==> config.mk <==
export PLATFORM = asap7
export DESIGN_NAME = vga_pattern_gen
export DESIGN_NICKNAME = d
export VERILOG_FILES = /design/src/rtl/vga_pattern_gen_pkg.sv /design/src/rtl/vga_frame_ctl.sv /design/src/rtl/vga_pattern_gen.sv
export SDC_FILE = /design/constraint.sdc
export NUM_CORES = 1
export LEC_CHECK = 0
export BUFFER_PORTS_ARGS = -buffer_cell BUFx2_ASAP7_75t_R
export CAP_MARGIN = 20
export CORE_MARGIN = 3
export CORE_UTILIZATION = 45
export CORNER = BC
export CTS_BUF_LIST = BUFx16f_ASAP7_75t_R
export CTS_CLUSTER_SIZE = 40
export DETAILED_ROUTE_END_ITERATION = 12
export PLACE_DENSITY = 0.69
export SLEW_MARGIN = 5
export SYNTH_ARGS = -nofsm -noshare
export SYNTH_HDL_FRONTEND = slang
export SYNTH_HIERARCHICAL = 1
export SYNTH_MINIMUM_KEEP_SIZE = 0
export SYNTH_SLANG_ARGS = --single-unit
==> constraint.sdc <==
# times in ps, capacitances in fF
create_clock -name clk -period 390 [get_ports clk]
set_input_delay 0 -clock clk [delete_from_list [all_inputs] [get_ports clk]]
set_output_delay 0 -clock clk [all_outputs]
set_load 1 [all_outputs]
==> src/rtl/vga_pattern_gen_pkg.sv <==
// Shared constants for the VGA test-pattern generator: mode encodings and
// default 640x480 timing landmarks.
package vga_pattern_gen_pkg;

    typedef enum logic [2:0] {
        ModeBlack   = 3'd0,
        ModeHStripe = 3'd1,
        ModeVStripe = 3'd2,
        ModeChecker = 3'd3,
        ModeBars    = 3'd4,
        ModeRamp    = 3'd5
    } mode_e;

    localparam int unsigned DEF_HBP   = 144;
    localparam int unsigned DEF_VBP   = 31;
    localparam int unsigned H_VISIBLE = 640;
    localparam int unsigned V_VISIBLE = 480;

endpackage

==> src/rtl/vga_frame_ctl.sv <==
// Frame-boundary control: detects the rising edge of (hc,vc)==(0,0) and, on that
// tick, latches the requested mode and advances the scroll offset.
module vga_frame_ctl
    import vga_pattern_gen_pkg::*;
#(
    parameter int unsigned SCROLL_STEP = 1
) (
    input  logic       clk,
    input  logic       clr_n,
    input  logic [9:0] hc,
    input  logic [9:0] vc,
    input  logic [2:0] mode_sel,
    input  logic       scroll_en,
    output logic [2:0] cur_mode,
    output logic [9:0] offset,
    output logic       frame_tick
);

    logic at_origin;
    logic at_origin_q;
    logic tick;

    assign at_origin = (hc == 10'd0) && (vc == 10'd0);
    // Edge detect so counters parked at the origin yield a single tick.
    assign tick      = at_origin && !at_origin_q;

    always_ff @(posedge clk or negedge clr_n) begin
        if (!clr_n) begin
            at_origin_q <= 1'b0;
            cur_mode    <= ModeBlack;
            offset      <= '0;
            frame_tick  <= 1'b0;
        end else begin
            at_origin_q <= at_origin;
            frame_tick  <= tick;
            if (tick) begin
                cur_mode <= mode_sel;
                if (scroll_en) begin
                    offset <= offset + 10'(SCROLL_STEP);
                end
            end
        end
    end

endmodule

==> src/rtl/vga_pattern_gen.sv <==
// Selectable test-pattern colour generator for the 640x480 VGA path; colour is
// registered and lags hc/vc by one clock.
module vga_pattern_gen
    import vga_pattern_gen_pkg::*;
#(
    parameter int unsigned RW          = 3,
    parameter int unsigned GW          = 3,
    parameter int unsigned BW          = 2,
    parameter int unsigned HBP         = DEF_HBP,
    parameter int unsigned VBP         = DEF_VBP,
    parameter int unsigned STRIPE_LOG2 = 4,
    parameter int unsigned SCROLL_STEP = 1
) (
    input  logic          clk,
    input  logic          clr_n,
    input  logic          vidon,
    input  logic [9:0]    hc,
    input  logic [9:0]    vc,
    input  logic [2:0]    mode_sel,
    input  logic          scroll_en,
    output logic [RW-1:0] red,
    output logic [GW-1:0] green,
    output logic [BW-1:0] blue,
    output logic          frame_tick,
    output logic [2:0]    cur_mode
);

    logic [9:0]    offset;
    logic [9:0]    x, y, xs, ys;
    logic [2:0]    bar_idx;
    logic          b;
    logic [RW-1:0] red_d;
    logic [GW-1:0] green_d;
    logic [BW-1:0] blue_d;
    logic          unused_bits;

    vga_frame_ctl #(
        .SCROLL_STEP (SCROLL_STEP)
    ) u_frame_ctl (
        .clk        (clk),
        .clr_n      (clr_n),
        .hc         (hc),
        .vc         (vc),
        .mode_sel   (mode_sel),
        .scroll_en  (scroll_en),
        .cur_mode   (cur_mode),
        .offset     (offset),
        .frame_tick (frame_tick)
    );

    assign x       = hc - 10'(HBP);
    assign y       = vc - 10'(VBP);
    assign xs      = x + offset;
    assign ys      = y + offset;
    assign bar_idx = xs[9:7];

    assign unused_bits = ^{xs, ys};

    always_comb begin
        red_d   = '0;
        green_d = '0;
        blue_d  = '0;
        b       = 1'b0;
        if (vidon) begin
            case (cur_mode)
                ModeHStripe: begin
                    b       = ys[STRIPE_LOG2];
                    red_d   = {RW{b}};
                    green_d = {GW{~b}};
                end
                ModeVStripe: begin
                    b      = xs[STRIPE_LOG2];
                    red_d  = {RW{b}};
                    blue_d = {BW{~b}};
                end
                ModeChecker: begin
                    // Only x scrolls, so the checkerboard slides sideways.
                    b       = xs[STRIPE_LOG2] ^ y[STRIPE_LOG2];
                    red_d   = {RW{b}};
                    green_d = {GW{b}};
                    blue_d  = {BW{b}};
                end
                ModeBars: begin
                    red_d   = {RW{bar_idx[2]}};
                    green_d = {GW{bar_idx[1]}};
                    blue_d  = {BW{bar_idx[0]}};
                end
                ModeRamp: begin
                    red_d   = x[9 -: RW];
                    green_d = y[8 -: GW];
                    blue_d  = offset[9 -: BW];
                end
                default: ;
            endcase
        end
    end

    always_ff @(posedge clk or negedge clr_n) begin
        if (!clr_n) begin
            red   <= '0;
            green <= '0;
            blue  <= '0;
        end else begin
            red   <= red_d;
            green <= green_d;
            blue  <= blue_d;
        end
    end

endmodule
==> asap7_excerpts/config.mk <==
# Excerpt of asap7/config.mk
# The design's config.mk overrides what is set with ?=.
export DONT_USE_CELLS          = *x1p*_ASAP7* *xp*_ASAP7*
export DONT_USE_CELLS          += SDF* ICG*
export IO_PLACER_H             ?= M4
export IO_PLACER_V             ?= M5
export MIN_ROUTING_LAYER       ?= M2
export MIN_CLK_ROUTING_LAYER   ?= M4
export MAX_ROUTING_LAYER       ?= M7
==> asap7_excerpts/tech.lef <==
# Excerpt of asap7/lef/asap7_tech_1x_201209.lef
LAYER M2
  TYPE ROUTING ;
  DIRECTION HORIZONTAL ;
  WIDTH 0.018 ;
  PITCH 0.045 0.036 ;
END M2
LAYER M3
  TYPE ROUTING ;
  DIRECTION VERTICAL ;
  PITCH 0.036 ;
  WIDTH 0.018 ;
END M3
LAYER M4
  TYPE ROUTING ;
  DIRECTION HORIZONTAL ;
  PITCH 0.048 ;
  WIDTH 0.024 ;
END M4
LAYER M5
  TYPE ROUTING ;
  DIRECTION VERTICAL ;
  PITCH 0.048 ;
  WIDTH 0.024 ;
END M5
LAYER M6
  TYPE ROUTING ;
  DIRECTION HORIZONTAL ;
  PITCH 0.064 ;
  WIDTH 0.032 ;
END M6
LAYER M7
  TYPE ROUTING ;
  DIRECTION VERTICAL ;
  PITCH 0.064 ;
  WIDTH 0.032 ;
  TYPE ROUTING ;
  DIRECTION VERTICAL ;
END M7
# Excerpt of asap7/lef/asap7sc7p5t_28_R_1x_220121a.lef
SITE asap7sc7p5t
  CLASS CORE ;
  SIZE 0.054 BY 0.270 ;
END asap7sc7p5t
==> asap7_excerpts/setRC.tcl <==
# Excerpt of asap7/setRC.tcl
# Resistance in kohm and capacitance in fF, per um of wire. Final timing uses extracted values instead.
set_layer_rc -layer M2 -resistance 4.62311E-02 -capacitance 1.84542E-01
set_layer_rc -layer M3 -resistance 3.63251E-02 -capacitance 1.53955E-01
set_layer_rc -layer M4 -resistance 2.03083E-02 -capacitance 1.89434E-01
set_layer_rc -layer M5 -resistance 1.93005E-02 -capacitance 1.71593E-01
set_layer_rc -layer M6 -resistance 1.18619E-02 -capacitance 1.76146E-01
set_layer_rc -layer M7 -resistance 1.25311E-02 -capacitance 1.47030E-01
set_wire_rc -signal -resistance 3.23151E-02 -capacitance 1.73323E-01
set_wire_rc -clock -resistance 5.13971E-02 -capacitance 1.44549E-01
==> asap7_excerpts/cells.lib <==
/* Parts of the Liberty data used for synthesis and timing (excerpt, values as in the source).
   Cells: for some kinds of gate, the type with the most instances after synthesis of run 1. Some
   cells of the worst setup path after synthesis of run 1 are included. Delay tables are given for
   some arcs of that path. Where several tables fit an arc's edges, the slowest sets its delay;
   tables that set no delay on this path are left out. Further tables are examples, with their first
   few index points only. All files have the units and conditions of the first. Everything else is
   left out. */
/* asap7/lib/NLDM/asap7sc7p5t_AO_RVT_FF_nldm_211120.lib.gz */
library (asap7sc7p5t_AO_RVT_FF_nldm_211120) {
  delay_model : table_lookup;
  capacitive_load_unit (1,ff);
  leakage_power_unit : "1pW";
  time_unit : "1ps";
  voltage_unit : "1V";
  nom_temperature : 0;
  nom_voltage : 0.77;
  operating_conditions (PVT_0P77V_0C) {
    process : 1;
    temperature : 0;
    voltage : 0.77;
  }
  lu_table_template (delay_template_7x7_x1) {
    variable_1 : input_net_transition;
    variable_2 : total_output_net_capacitance;
  }
  cell (AO222x2_ASAP7_75t_R) {
    area : 0.17496;
    pin (Y) {
      direction : output;
      function : "(A1 * A2) + (B1 * B2) + (C1 * C2)";
      max_capacitance : 92.16;
      timing () {
        related_pin : "A2";
        timing_sense : positive_unate;
        timing_type : combinational;
        when : "(A1 * B1 * !B2 * C1 * !C2)";
        cell_fall (delay_template_7x7_x1) {
          index_1 ("5, 10, 20, 40, 80, 160, 320");
          index_2 ("1.44, 2.88, 5.76, 11.52, 23.04, 46.08, 92.16");
          values ( \
            "31.2587, 34.398, 39.3814, 47.5683, 61.936, 89.1588, 142.812", \
            "32.3345, 35.4821, 40.4612, 48.6222, 63.0253, 90.2472, 143.894", \
            "34.1767, 37.3149, 42.3133, 50.4894, 64.9101, 92.1353, 145.782", \
            "37.5202, 40.6737, 45.655, 53.8626, 68.2857, 95.4833, 149.125", \
            "42.9395, 46.1925, 51.3005, 59.6668, 74.1444, 101.41, 155.078", \
            "51.3846, 54.8313, 60.144, 68.7297, 83.29, 110.848, 164.537", \
            "65.3383, 69.0817, 74.8121, 83.7391, 98.7924, 126.361, 180.08" \
          );
        }
      }
    }
    pin (A1) {
      direction : input;
      capacitance : 0.612009;
      rise_capacitance : 0.604263;
      fall_capacitance : 0.612009;
    }
    pin (A2) {
      direction : input;
      capacitance : 0.577875;
      rise_capacitance : 0.577875;
      fall_capacitance : 0.577731;
    }
    pin (B1) {
      direction : input;
      capacitance : 0.608173;
      rise_capacitance : 0.601094;
      fall_capacitance : 0.608173;
    }
    pin (B2) {
      direction : input;
      capacitance : 0.561761;
      rise_capacitance : 0.561761;
      fall_capacitance : 0.56087;
    }
    pin (C1) {
      direction : input;
      capacitance : 0.652363;
      rise_capacitance : 0.652363;
      fall_capacitance : 0.652259;
    }
    pin (C2) {
      direction : input;
      capacitance : 0.609353;
      rise_capacitance : 0.609353;
      fall_capacitance : 0.602179;
    }
  }
}
/* asap7/lib/NLDM/asap7sc7p5t_INVBUF_RVT_FF_nldm_220122.lib.gz */
library (asap7sc7p5t_INVBUF_RVT_FF_nldm_211120) {
  cell (INVx1_ASAP7_75t_R) {
    area : 0.04374;
    leakage_power () {
      value : 32.6162;
    }
    pin (Y) {
      direction : output;
      function : "!A";
      max_capacitance : 46.08;
    }
    pin (A) {
      direction : input;
      capacitance : 0.683716;
      rise_capacitance : 0.683678;
      fall_capacitance : 0.683716;
    }
  }
}
/* asap7/lib/NLDM/asap7sc7p5t_OA_RVT_FF_nldm_211120.lib.gz */
library (asap7sc7p5t_OA_RVT_FF_nldm_211120) {
  lu_table_template (delay_template_7x7_x1) {
    variable_1 : input_net_transition;
    variable_2 : total_output_net_capacitance;
  }
  cell (OA21x2_ASAP7_75t_R) {
    area : 0.10206;
    leakage_power () {
      value : 118.393;
    }
    pin (Y) {
      direction : output;
      function : "(A1 * B) + (A2 * B)";
      max_capacitance : 92.16;
    }
    pin (A1) {
      direction : input;
      capacitance : 0.618357;
      rise_capacitance : 0.61012;
      fall_capacitance : 0.618357;
    }
    pin (A2) {
      direction : input;
      capacitance : 0.64849;
      rise_capacitance : 0.64849;
      fall_capacitance : 0.648421;
    }
    pin (B) {
      direction : input;
      capacitance : 0.636321;
      rise_capacitance : 0.636321;
      fall_capacitance : 0.629252;
    }
  }
  cell (OAI21x1_ASAP7_75t_R) {
    area : 0.11664;
    pin (Y) {
      direction : output;
      function : "(!A1 * !A2) + (!B)";
      max_capacitance : 46.08;
      timing () {
        related_pin : "A2";
        timing_sense : negative_unate;
        timing_type : combinational;
        cell_rise (delay_template_7x7_x1) {
          index_1 ("5, 10, 20, 40, 80, 160, 320");
          index_2 ("0.72, 1.44, 2.88, 5.76, 11.52, 23.04, 46.08");
          values ( \
            "7.62249, 9.5004, 13.1941, 20.5259, 35.1274, 64.3086, 122.646", \
            "8.79694, 10.7015, 14.4116, 21.754, 36.3768, 65.5727, 123.861", \
            "10.6223, 12.7978, 16.8088, 24.1873, 38.8103, 68.0325, 126.366", \
            "13.2696, 15.9262, 20.5735, 28.794, 43.4584, 72.717, 131.206", \
            "17.2274, 20.5181, 26.2519, 36.0986, 52.9224, 82.4706, 140.835", \
            "23.354, 27.4966, 34.5892, 46.7621, 66.4664, 100.974, 160.968", \
            "32.9131, 38.2257, 47.4283, 62.7154, 87.3468, 128.026, 197.173" \
          );
        }
      }
    }
    pin (A1) {
      direction : input;
      capacitance : 1.23921;
      rise_capacitance : 1.23921;
      fall_capacitance : 1.22492;
    }
    pin (A2) {
      direction : input;
      capacitance : 1.07892;
      rise_capacitance : 1.07761;
      fall_capacitance : 1.07892;
    }
    pin (B) {
      direction : input;
      capacitance : 1.37889;
      rise_capacitance : 1.37827;
      fall_capacitance : 1.37889;
    }
  }
}
/* asap7/lib/NLDM/asap7sc7p5t_SEQ_RVT_FF_nldm_220123.lib */
library (asap7sc7p5t_SEQ_RVT_FF_nldm_220123) {
  power_lut_template (passive_power_template_7x1) {
    variable_1 : input_transition_time;
  }
  cell (DFFASRHQNx1_ASAP7_75t_R) {
    area : 0.37908;
    leakage_power () {
      value : 190.671;
    }
    pin (QN) {
      direction : output;
      function : "IQN";
      max_capacitance : 46.08;
    }
    pin (CLK) {
      direction : input;
      capacitance : 0.503152;
      rise_capacitance : 0.503152;
      fall_capacitance : 0.502958;
      internal_power () {
        when : "(!D * !RESETN * !SETN * !QN)";
        rise_power (passive_power_template_7x1) {
          index_1 ("5, 10, 20");
          values ( \
            "0.3345, 0.32966, 0.324972" \
          );
        }
      }
    }
    pin (D) {
      direction : input;
      capacitance : 0.623429;
      rise_capacitance : 0.623429;
      fall_capacitance : 0.620511;
    }
    pin (RESETN) {
      direction : input;
      capacitance : 0.802909;
      rise_capacitance : 0.802909;
      fall_capacitance : 0.800303;
    }
    pin (SETN) {
      direction : input;
      capacitance : 1.16446;
      rise_capacitance : 1.16211;
      fall_capacitance : 1.16446;
    }
    ff (IQN,IQNN) {
      clear : "!SETN";
      clocked_on : "CLK";
      next_state : "!D";
      preset : "!RESETN";
    }
  }
}
# The excerpt's cells in the synthesized netlist of run 1
synth_cells_by_type:
  columns: ["cell", "count", "area_um2"]
  rows:
  - ["INVx1", 37, 1.618]
  - ["DFFASRHQNx1", 23, 8.719]
  - ["OA21x2", 17, 1.735]
  - ["OAI21x1", 7, 0.816]
  - ["AO222x2", 1, 0.175]
  - ["other types (32)", 142, 17.088]
  - ["total", 227, 30.151]

# Worst setup path after synthesis of run 1, arc by arc
# OpenSTA, ideal clock, no wires.
synth_path_start:
  path_kind: "flip-flop to flip-flop"
  launch_clock_arrival_ps: 0.0
synth_path_arcs:
  columns: ["cell", "arc", "edge_in_out", "input_slew_ps", "output_load_fF", "cell_delay_ps", "t_out_ps"]
  rows:
  - ["DFFASRHQNx1", "CLK to QN", "rise to rise", 0.0, 3.22, 45.9, 45.9]
  - ["INVx1", "A to Y", "rise to fall", 29.4, 3.56, 18.2, 64.1]
  - ["AND3x1", "B to Y", "fall to fall", 23.4, 0.53, 15.3, 79.4]
  - ["AO221x1", "C to Y", "fall to fall", 5.7, 1.08, 22.4, 101.8]
  - ["OAI21x1", "A2 to Y", "fall to rise", 10.7, 1.74, 11.6, 113.4]
  - ["INVx1", "A to Y", "rise to fall", 16.4, 1.65, 9.9, 123.4]
  - ["FAx1", "CI to CON", "fall to rise", 12.1, 2.85, 26.9, 150.3]
  - ["INVx1", "A to Y", "rise to fall", 49.8, 2.52, 18.5, 168.8]
  - ["AO21x1", "A2 to Y", "fall to fall", 23.1, 0.63, 17.8, 186.6]
  - ["AO21x1", "A2 to Y", "fall to fall", 7.4, 0.58, 13.8, 200.3]
  - ["AO222x2", "A2 to Y", "fall to fall", 6.7, 0.92, 30.5, 230.8]
  - ["XNOR2x2", "B to Y", "fall to rise", 9.9, 0.49, 20.2, 251.0]
  - ["AO32x1", "B1 to Y", "rise to rise", 6.4, 1.22, 19.2, 270.2]
  - ["OA21x2", "A1 to Y", "rise to rise", 12.9, 0.62, 16.6, 286.8]
synth_path_end:
  arrival_time_ps: 286.8
  required_ps: 375.4
  path_slack_ps: 88.5

==> flow_metrics.py, run 1 <==
metrics = {
    "detailed_routing": {
        "via_count": 2156,
        "wl_um": 622,
        "drtIter0Drc": 59,
        "first_pass_iters": 4,
        "ant_nets": 0,
        "drc": 0,
        "viasPerCell": 6.108,
        "wl_m4_um": 93,
        "m3_wirelength_um": 273,
        "wl_m2_um": 235,
        "routedWlPerCell_um": 1.762,
    },
    "cts": {
        "htree_levels": 1,
        "cts_tree": "built",
        "clk_path_buf_depth": 2,
        "post_cts_resized": 0,
        "tritoncts.num_buffers": 3,
        "cts.sinks": 23,
        "cts_setup_buffers": 0,
        "clk_root_buffer_cell": "BUFx16f",
        "clk_latency_ps": 29,
        "ctsHoldBuffers": 11,
        "clk_pin_slew_ps": 9,
    },
    "timing": {
        "drv_slew": 0,
        "tightestPinTransition_ps": 76.12,
        "setup_viol": 0,
        "min_period_ps": 316.2,
        "timing.final.crit_share_pct": 81.08,
        "finalSetupTns_ps": 0,
        "final-hold-violation-count": 0,
        "rsz0062_at_grt": "false",
        "slew-limit-headroom_pct": 76.21,
        "clock_skew_ps": 1.490,
        "max_freq_mhz": 3162,
    },
    "synthesis": {
        "ys_warn_count": 33,
        "synth-async-reset-ratio_pct": 100.0,
        "yosys.area_share.simple_pct": 22.92,
        "netlist-cell-type-count": 37,
        "synth_compound_area_share_pct": 22.63,
        "synth_top_cell_area_share_pct": 28.92,
        "synth_area_leader_cell": "DFFASRHQNx1",
        "synth_flop_cell": "DFFASRHQNx1",
        "synth_seq_area_share_pct": 28.92,
        "synth.most_common_cell": "INVx1",
        "synthesis.area_um2": 30.15,
        "synth_fa_ha_area_share_pct": 2.418,
        "syn_avg_cell_area_um2": 0.1328,
        "synth_common_cells": "INVx1 (37), DFFASRHQNx1 (23), OA21x2 (17)",
        "synth_comb_area_leader": "simple AND/OR/NAND/NOR gates",
        "netlist_instances": 227,
        "synth-seq-cells": 23,
        "synth_area_leaders": "DFFASRHQNx1 (29%), XNOR2x2 (7.4%), XNOR2x1 (5.8%)",
        "synth_xor_xnor_area_share_pct": 14.85,
    },
    "worst_setup_path": {
        "startpoint_type": "flip-flop",
        "reg2regPathDepth": 13,
        "crit_top_cell": "INVx1",
        "worstPathCellList": "INVx1 > AND3x1 > AO221x1 > OAI21x1 > INVx1 > FAx1 > INVx1 > AO21x1 > AO21x1 > AO222x2 > XNOR2x2 > AO32x1 > OA21x2",
        "path_class": "flip-flop to flip-flop",
        "r2r_setup_slack_ps": 74,
        "max_stage_delay_ps": 50,
        "cp.arrival_ps": 332,
        "critPathCaptureType": "flip-flop",
        "cp.required_ps": 405,
        "cp_slowest_cell": "DFFASRHQNx1",
        "cp_max_fo": 5,
    },
    "power_and_ir_drop": {
        "p_leak_nw": 22.04,
        "powerDensity_mw_per_mm2": 5471,
        "ir_worst_vdd_uv": 2257,
        "power_uw": 200.4,
    },
    "layout": {
        "syn_to_final_growth_pct": 21.47,
        "stdcell_area_um2": 36.63,
        "fillers": 365,
        "antenna_cells": 0,
        "layout-drive-gt1-share_pct": 41.36,
        "final_nets": 324,
        "final_cells": 353,
    },
    "global_routing": {
        "grt_use_total_pct": 3.857,
        "grt_pass1_wl_um": 1008,
        "grt-ovfl-total": 0,
        "grt_pass1_vias": 2056,
        "grt_max_degree": 24,
    },
    "placed_design": {
        "place.gp.congestion": 0.5185,
        "dp_cells": 338,
        "io_buffers": 38,
        "placed_area_um2": 34.80,
        "hpwl_um": 529.3,
    },
    "outcome": {
        "outcome": "finished clean",
    },
    "floorplanning": {
        "start_util_pct": 47.22,
        "dieArea_um2": 201.2,
        "die_y_um": 14.19,
        "fp.dieW_um": 14.19,
        "io_pins": 39,
        "design.core.area_um2": 63.85,
        "num_rows": 29,
    },
    "flow_run": {
        "cap_violations": 0,
    },
    "worst_hold_path": {
        "min_path_cells": 4,
        "hold_class": "primary input to flip-flop",
    },
}
-- through the flow --
stage	setup WS [ps]	hold slack (ps)	utilization, %
5_1_grt	60.32	1.062	57.36
3_3_place_gp	80.90	12.77	54.51
3_5_place_dp	76.66	13.08	54.51
6_report	73.79	0.5166	57.36
2_1_floorplan	88.52	-16.90	-
4_1_cts	74.72	0.06008	57.36
-- worst paths after layout --
path | start | end
worst min-delay path | vc[6] | green[0]$_DFF_PN0_
worst max-delay path | u_frame_ctl/offset[0]$_DFFE_PN0P_ | blue[0]$_DFF_PN0_
min in group asynchronous | clr_n | green[0]$_DFF_PN0_
max in group asynchronous | clr_n | u_frame_ctl/offset[6]$_DFFE_PN0P_
worst max register to register | u_frame_ctl/offset[0]$_DFFE_PN0P_ | blue[0]$_DFF_PN0_
worst min register to register | u_frame_ctl/cur_mode[0]$_DFFE_PN0P_ | u_frame_ctl/cur_mode[0]$_DFFE_PN0P_
-- layout by cell type (no fill, tap or decap), types with 8 or more instances in the layout --
master,count
TIEHIx1,23
OA21x2,17
BUFx2,49
AND2x2,8
NAND2x1,8
INVx1,37
OR4x1,14
XNOR2x1,10
OR3x1,11
AO21x1,9
XNOR2x2,14
DFFASRHQNx1,23
-- power by group --
group          switching, mW  leakage [nW]  internal (mW)
registers         0.00000103          2.37         0.0517
clock network         0.0346          1.01         0.0711
logic                 0.0224          18.7         0.0206
-- kinds of logic after synthesis --
kind of cell,after synthesis
AOI/OAI and AO/OA,56
xor gates and xnor gates,27
adders and majority gates,5
buffers and inverters,44
DFF,23
other,2
and+or+nand+nor,70
-- sequential cells by signal, summed over array words and instances, names as in the netlist --
register,cells
green,3
blue,2
u_frame_ctl/at_origin_q,1
red,3
u_frame_ctl/offset,10
u_frame_ctl/frame_tick,1
u_frame_ctl/cur_mode,3
-- layer usage --
metal	part of all wire, %	global-route usage (%)	up-vias
M1	-	-	886
M2	38	8.180	1164
M3	44	6.949	90
M4	15	2.661	16
M5	3.1	1.150	0
M6	0	0	0
M7	0	0	-
-- worst max-delay path: cells and delay by family, from the launching register on --
| family | cells | cell delay, ps |
|---|---|---|
| buf+inv | 3 | 50 |
| xor+xnor | 1 | 21 |
| flops | 1 | 50 |
| simple gates | 1 | 16 |
| fa+ha+maj | 1 | 28 |
| compound gates | 7 | 136 |
-- final cells by class --
cell class / instances / area, um2 / area share (%)
clock buffer: 3 / 0.9623 / 2.627
clock inverter: 1 / 0.05832 / 0.1592
inverter: 38 / 1.677 / 4.578
multi-input combinational: 158 / 18.94 / 51.71
sequential: 23 / 8.719 / 23.81
tap: 58 / 1.691 / 4.618
tie: 23 / 1.006 / 2.747
timing repair buffer: 49 / 3.572 / 9.753
Power figures use the tool's default switching activity.
==> inputs of run 2 (changes only) <==
- PLACE_DENSITY: 0.69 -> 0.72
- clock period: 390 -> 260 ps (I/O delays scaled with it)
==> run 2 against run 1 <==
The flow now finishes with violations (negative setup slack). Register-to-register slack got worse by 93 ps. First-iteration DRC count increased by 25%. Clock-buffer cell count unchanged. Highest routed layer unchanged. Critical endpoint unchanged. Final cell count increased by 5.9%. Hold slack improved by 1.0 ps. Via count increased by 10%.
==> flow_metrics.py, run 2 (same netlist as run 1, synthesis figures left out) <==
metrics = {
    "outcome": {
        "outcome": "finished with violations",
        "violations": "negative setup slack",
    },
    "detailed_routing": {
        "first_pass_iters": 4,
        "viasPerCell": 6.345,
        "wl_um": 666,
        "via_count": 2373,
        "ant_nets": 0,
        "drc": 0,
        "drtIter0Drc": 74,
        "routedWlPerCell_um": 1.781,
    },
    "power_and_ir_drop": {
        "powerDensity_mw_per_mm2": 7934,
        "combPwrFrac_pct": 21.5,
        "p_int_uw": 216.8,
        "power_uw": 305.9,
        "p_seq_share_pct": 25.3,
        "p_sw_share_pct": 29.11,
        "ir_worst_vdd_uv": 3896,
        "clkPwrFrac_pct": 53.2,
        "p_sw_uw": 89.03,
        "p_leak_nw": 24.63,
    },
    "cts": {
        "clk_root_buffer_cell": "BUFx16f",
        "tritoncts.num_buffers": 3,
        "cts.sinks": 23,
        "htree_levels": 1,
        "clk_pin_slew_ps": 10,
        "clk_path_buf_depth": 2,
        "clk_latency_ps": 30,
        "cts_tree": "built",
        "post_cts_resized": 0,
    },
    "worst_setup_path": {
        "timing.rr.end": "blue[0]$_DFF_PN0_",
        "r2r_start": "u_frame_ctl/offset[0]$_DFFE_PN0P_",
        "cp_slowest_cell": "DFFASRHQNx1",
        "cp.arrival_ps": 294,
        "endpoint": "blue[0]$_DFF_PN0_",
        "cp.required_ps": 275,
        "critPathCaptureType": "flip-flop",
        "max_stage_delay_ps": 45,
        "path_class": "flip-flop to flip-flop",
        "cp_max_fo": 3,
        "r2r_setup_slack_ps": -19,
        "worstPathCellList": "INVx2 > AND3x1 > AO221x1 > OAI21x1 > INVx2 > FAx1 > INVx1 > AO21x1 > AO21x1 > AO222x2 > XNOR2x2 > AO32x1 > OA21x2",
        "reg2regPathDepth": 13,
        "startpoint_type": "flip-flop",
        "startpoint": "u_frame_ctl/offset[0]$_DFFE_PN0P_",
    },
    "floorplanning": {
        "design.core.area_um2": 63.85,
        "start_util_pct": 47.22,
        "die_y_um": 14.19,
        "fp.dieW_um": 14.19,
        "dieArea_um2": 201.2,
        "num_rows": 29,
        "io_pins": 39,
    },
    "global_routing": {
        "grt_pass1_vias": 2215,
        "grt_max_degree": 24,
        "grt-ovfl-total": 0,
        "grt_pass1_wl_um": 1077,
        "grt_use_total_pct": 4.112,
    },
    "layout": {
        "top_register": "u_frame_ctl/offset",
        "largest_register_ffs": 10,
        "regArea_um2": 8.719,
        "final_nets": 345,
        "layout.cells.most_common": "BUFx2",
        "syn_to_final_growth_pct": 27.85,
        "multi_input_area_um2": 18.95,
        "layout_common_cells": "BUFx2 (49), INVx1 (34), DFFASRHQNx1 (23), TIEHIx1 (23), BUFx3 (21)",
        "fillers": 343,
        "antenna_cells": 0,
        "layout-drive-gt1-share_pct": 46.52,
    },
    "timing": {
        "slew-limit-headroom_pct": 75.58,
        "worst_slack_ps": -19.03,
        "timing.final.crit_share_pct": 107.3,
        "drv_slew": 0,
        "holdWs_ps": 1.522,
        "min_period_ps": 279.0,
        "setup_viol": 8,
        "final-hold-violation-count": 0,
        "max_freq_mhz": 3584,
        "rsz0062_at_grt": "true",
        "tightestPinTransition_ps": 78.13,
        "clock_skew_ps": 2.239,
    },
    "placed_design": {
        "hpwl_um": 542.7,
        "io_buffers": 38,
        "place.gp.congestion": 0.5396,
    },
    "worst_hold_path": {
        "min_from": "vc[6]",
        "hold_class": "primary input to flip-flop",
    },
    "flow_run": {
        "cap_violations": 0,
    },
}
-- run 2: final cells by class --
class                           count  share of cell area (%)
Clock buffer                        3                   2.496
Clock inverter                      1                  0.2269
Inverter                           38                   4.463
Multi-Input combinational cell    158                   49.17
Sequential cell                    23                   22.62
Tap cell                           58                   4.387
Tie cell                           23                   2.610
Timing Repair Buffer               70                   14.03
-- run 2: layer usage --
metal,share of wire (%),vias up,routed length (um),track usage [%]
M1,-,924,-,-
M2,37,1316,244,8.619
M3,45,113,303,7.523
M4,13,20,87,2.442
M5,4.7,0,31,1.594
M6,0,0,0,0
M7,0,-,0,0
-- run 2: critical path: cells and delay by family, from the launching register on --
kind / cells / cell delay [ps]
flip-flops: 1 / 45
XOR/XNOR: 1 / 20
AO/OA/AOI/OAI: 7 / 135
adder cells (fa/ha/maj): 1 / 19
AND/OR/NAND/NOR: 1 / 13
buffers and inverters: 3 / 31
-- run 2: how the worst min path moves through the flow --
stage | endpoint | slack [ps] | depth (start not counted)
after CTS | green[0]$_DFF_PN0_ | 0.3 | 4
after global placement | green[0]$_DFF_PN0_ | 14 | 1
after detailed placement | green[1]$_DFF_PN0_ | 14 | 1
after floorplan | blue[0]$_DFF_PN0_ | -17 | 0
final | green[0]$_DFF_PN0_ | 2 | 4
after global routing | green[0]$_DFF_PN0_ | 1 | 4
-- run 2: stage by stage --
step | TNS [ps] | worst slack [ps] | std cells | area (um2) | utilization [%]
4_1_cts | -69.15 | -17.43 | 373 | 38.46 | 60.24
6_report | -82.69 | -19.03 | 374 | 38.55 | 60.38
5_1_grt | -166.0 | -29.60 | 374 | 38.55 | 60.38
2_1_floorplan | -232.0 | -36.65 | 248 | 31.13 | -
3_3_place_gp | -74.13 | -17.42 | 355 | 36.35 | 56.93
3_5_place_dp | -97.45 | -21.80 | 355 | 36.35 | 56.93
-- run 2: what timing repair did --
item | 4_1_cts | 5_1_grt
endpoints found under the hold margin | 35 | 0
pin swaps | 5 | 0
setup buffers | 3 | 1
hold buffers | 11 | 0
endpoints found under the setup margin | 8 | 8
-- run 2: power by group through the flow --
stage	clock (mW)	combinational [mW]	sequential, mW
after CTS	0.165	0.0656	0.0776
after global routing	0.169	0.0689	0.0773
after global placement	0	0.0618	0.0791
final	0.163	0.0657	0.0775
after detailed placement	0	0.0620	0.0791
after floorplan	0	0.0445	0.0791
==> inputs of run 3 (changes only) <==
- BUFFER_PORTS_ARGS: -buffer_cell BUFx2_ASAP7_75t_R -> not set
- DONT_BUFFER_PORTS: not set -> 1
- PLACE_DENSITY: 0.72 -> 0.66
==> run 3 against run 2 <==
The flow finishes with violations (negative hold slack, negative setup slack). Final cell count down 9.9%. Sequential cell count unchanged. Global-route usage down 0.092 points. Maximum frequency down 0.14%. Largest cell class unchanged. Highest routed layer unchanged.
==> flow_metrics.py, run 3 (same netlist as run 1, synthesis figures left out) <==
metrics = {
    "layout": {
        "final_nets": 308,
        "stdcell_area_um2": 35.79,
        "largest_register_ffs": 10,
        "final_cells": 337,
        "fillers": 354,
        "layout_common_cells": "INVx1 (34), DFFASRHQNx1 (23), TIEHIx1 (23)",
        "final_core_util_pct": 56.06,
        "top_register": "u_frame_ctl/offset",
        "syn_to_final_growth_pct": 18.72,
        "antenna_cells": 0,
        "layout.cells.most_common": "INVx1",
        "layout-drive-gt1-share_pct": 39.43,
    },
    "detailed_routing": {
        "wl_m2_um": 229,
        "drtIter0Drc": 49,
        "ant_nets": 0,
        "wl_um": 660,
        "viasPerCell": 6.436,
        "drc": 0,
        "routedWlPerCell_um": 1.958,
        "m3_wirelength_um": 289,
        "first_pass_iters": 4,
        "wl_m4_um": 97,
        "via_count": 2169,
    },
    "global_routing": {
        "grt_pass1_wl_um": 1022,
        "grt_use_total_pct": 4.020,
        "grt_pass1_vias": 2012,
        "grt-ovfl-total": 0,
        "grt_max_degree": 24,
    },
    "cts": {
        "clk_path_buf_depth": 2,
        "tritoncts.num_buffers": 3,
        "clk_latency_ps": 30,
        "cts_tree": "built",
        "clk_pin_slew_ps": 10,
        "cts.sinks": 23,
        "ctsHoldBuffers": 16,
        "clk_root_buffer_cell": "BUFx16f",
        "htree_levels": 1,
    },
    "worst_setup_path": {
        "critPathCaptureType": "flip-flop",
        "startpoint_type": "flip-flop",
        "cp.arrival_ps": 295,
        "cp.required_ps": 275,
        "path_class": "flip-flop to flip-flop",
        "cp_max_fo": 3,
    },
    "floorplanning": {
        "design.core.area_um2": 63.85,
        "num_rows": 29,
        "dieArea_um2": 201.2,
        "start_util_pct": 47.22,
        "io_pins": 39,
        "fp.dieW_um": 14.19,
        "die_y_um": 14.19,
    },
    "power_and_ir_drop": {
        "ir_worst_vdd_uv": 5272,
        "p_int_uw": 210.5,
        "p_sw_uw": 80.67,
        "power_uw": 291.1,
        "combPwrFrac_pct": 16.7,
        "p_leak_nw": 22.62,
        "powerDensity_mw_per_mm2": 8134,
        "p_sw_share_pct": 27.71,
        "clkPwrFrac_pct": 56.7,
        "p_seq_share_pct": 26.6,
    },
    "placed_design": {
        "io_buffers": 0,
        "post-place-ws_ps": -18.16,
        "dp_cells": 314,
        "placed_area_um2": 33.32,
        "hpwl_um": 539,
        "place.gp.congestion": 0.5500,
    },
    "timing": {
        "slew-limit-headroom_pct": 74.67,
        "worst_slack_ps": -19.42,
        "drv_slew": 0,
        "final-hold-violation-count": 8,
        "timing.final.crit_share_pct": 107.5,
        "tightestPinTransition_ps": 81.05,
        "max_freq_mhz": 3579,
        "setup_viol": 8,
        "min_period_ps": 279.4,
        "holdWs_ps": -30.82,
        "clock_skew_ps": 1.877,
        "rsz0062_at_grt": "true",
        "finalSetupTns_ps": -87.49,
    },
    "outcome": {
        "violations": "negative hold slack, negative setup slack",
        "outcome": "finished with violations",
    },
    "worst_hold_path": {
        "hold_class": "primary input to flip-flop",
    },
    "flow_run": {
        "cap_violations": 0,
    },
}
-- run 3: cell count changes in the layout (fill, tap and decap cells not counted) --
cell | previous run | this run
BUFx2 | 49 | 16
BUFx3 | 21 | 17
-- run 3: critical path, stage by stage, from the launching register on --
cell and delay (ps):
DFFASRHQNx1 45, INVx2 8, AND3x1 12, AO221x1 23, OAI21x1 13, INVx2 7
FAx1 20, INVx1 16, AO21x1 18, AO21x1 14, AO222x2 31, XNOR2x2 21
AO32x1 20, OA21x2 17
-- run 3: layout make-up --
| type | instances | area [um2] | area share [%] |
|---|---|---|---|
| Clock buffer | 3 | 0.9623 | 2.688 |
| Clock inverter | 1 | 0.08748 | 0.2444 |
| Multi-Input combinational cell | 158 | 18.95 | 52.95 |
| Sequential cell | 23 | 8.719 | 24.36 |
| Timing Repair Buffer | 33 | 2.654 | 7.413 |
| Inverter | 38 | 1.720 | 4.807 |
| Tap cell | 58 | 1.691 | 4.725 |
| Tie cell | 23 | 1.006 | 2.811 |
-- run 3: routing by layer --
layer,track usage (%),vias to the layer above,part of all wire (%)
M1,-,852,-
M2,7.946,1174,35
M3,7.251,118,44
M4,2.939,25,15
M5,1.695,0,6.7
M6,0,0,0
M7,0,-,0
-- run 3: final timing paths --
path	startpoint	endpoint	slack, ps	depth (start not counted)
worst max-delay path	u_frame_ctl/offset[0]$_DFFE_PN0P_	blue[1]$_DFF_PN0_	-19	13
worst min-delay path	vidon	red[2]$_DFF_PN0_	-31	1
worst max register to register	u_frame_ctl/offset[0]$_DFFE_PN0P_	blue[1]$_DFF_PN0_	-19	13
worst min register to register	u_frame_ctl/offset[8]$_DFFE_PN0P_	u_frame_ctl/offset[8]$_DFFE_PN0P_	52	2
max in group asynchronous	clr_n	u_frame_ctl/offset[8]$_DFFE_PN0P_	237	3
min in group asynchronous	clr_n	green[1]$_DFF_PN0_	4	3
-- run 3: repair_timing --
item,CTS,global route
setup buffers,3,0
setup endpoints to repair,8,8
endpoints found under the hold margin,38,8
gates resized for setup,0,0
pin swaps,1,0
-- run 3: power groups by stage --
stage          registers (mW)  clock network, mW  logic, mW
2_1_floorplan          0.0791                  0     0.0445
3_3_place_gp           0.0791                  0     0.0416
3_5_place_dp           0.0791                  0     0.0416
4_1_cts                0.0775              0.166     0.0485
5_1_grt                0.0773              0.171     0.0507
6_report               0.0774              0.165     0.0486
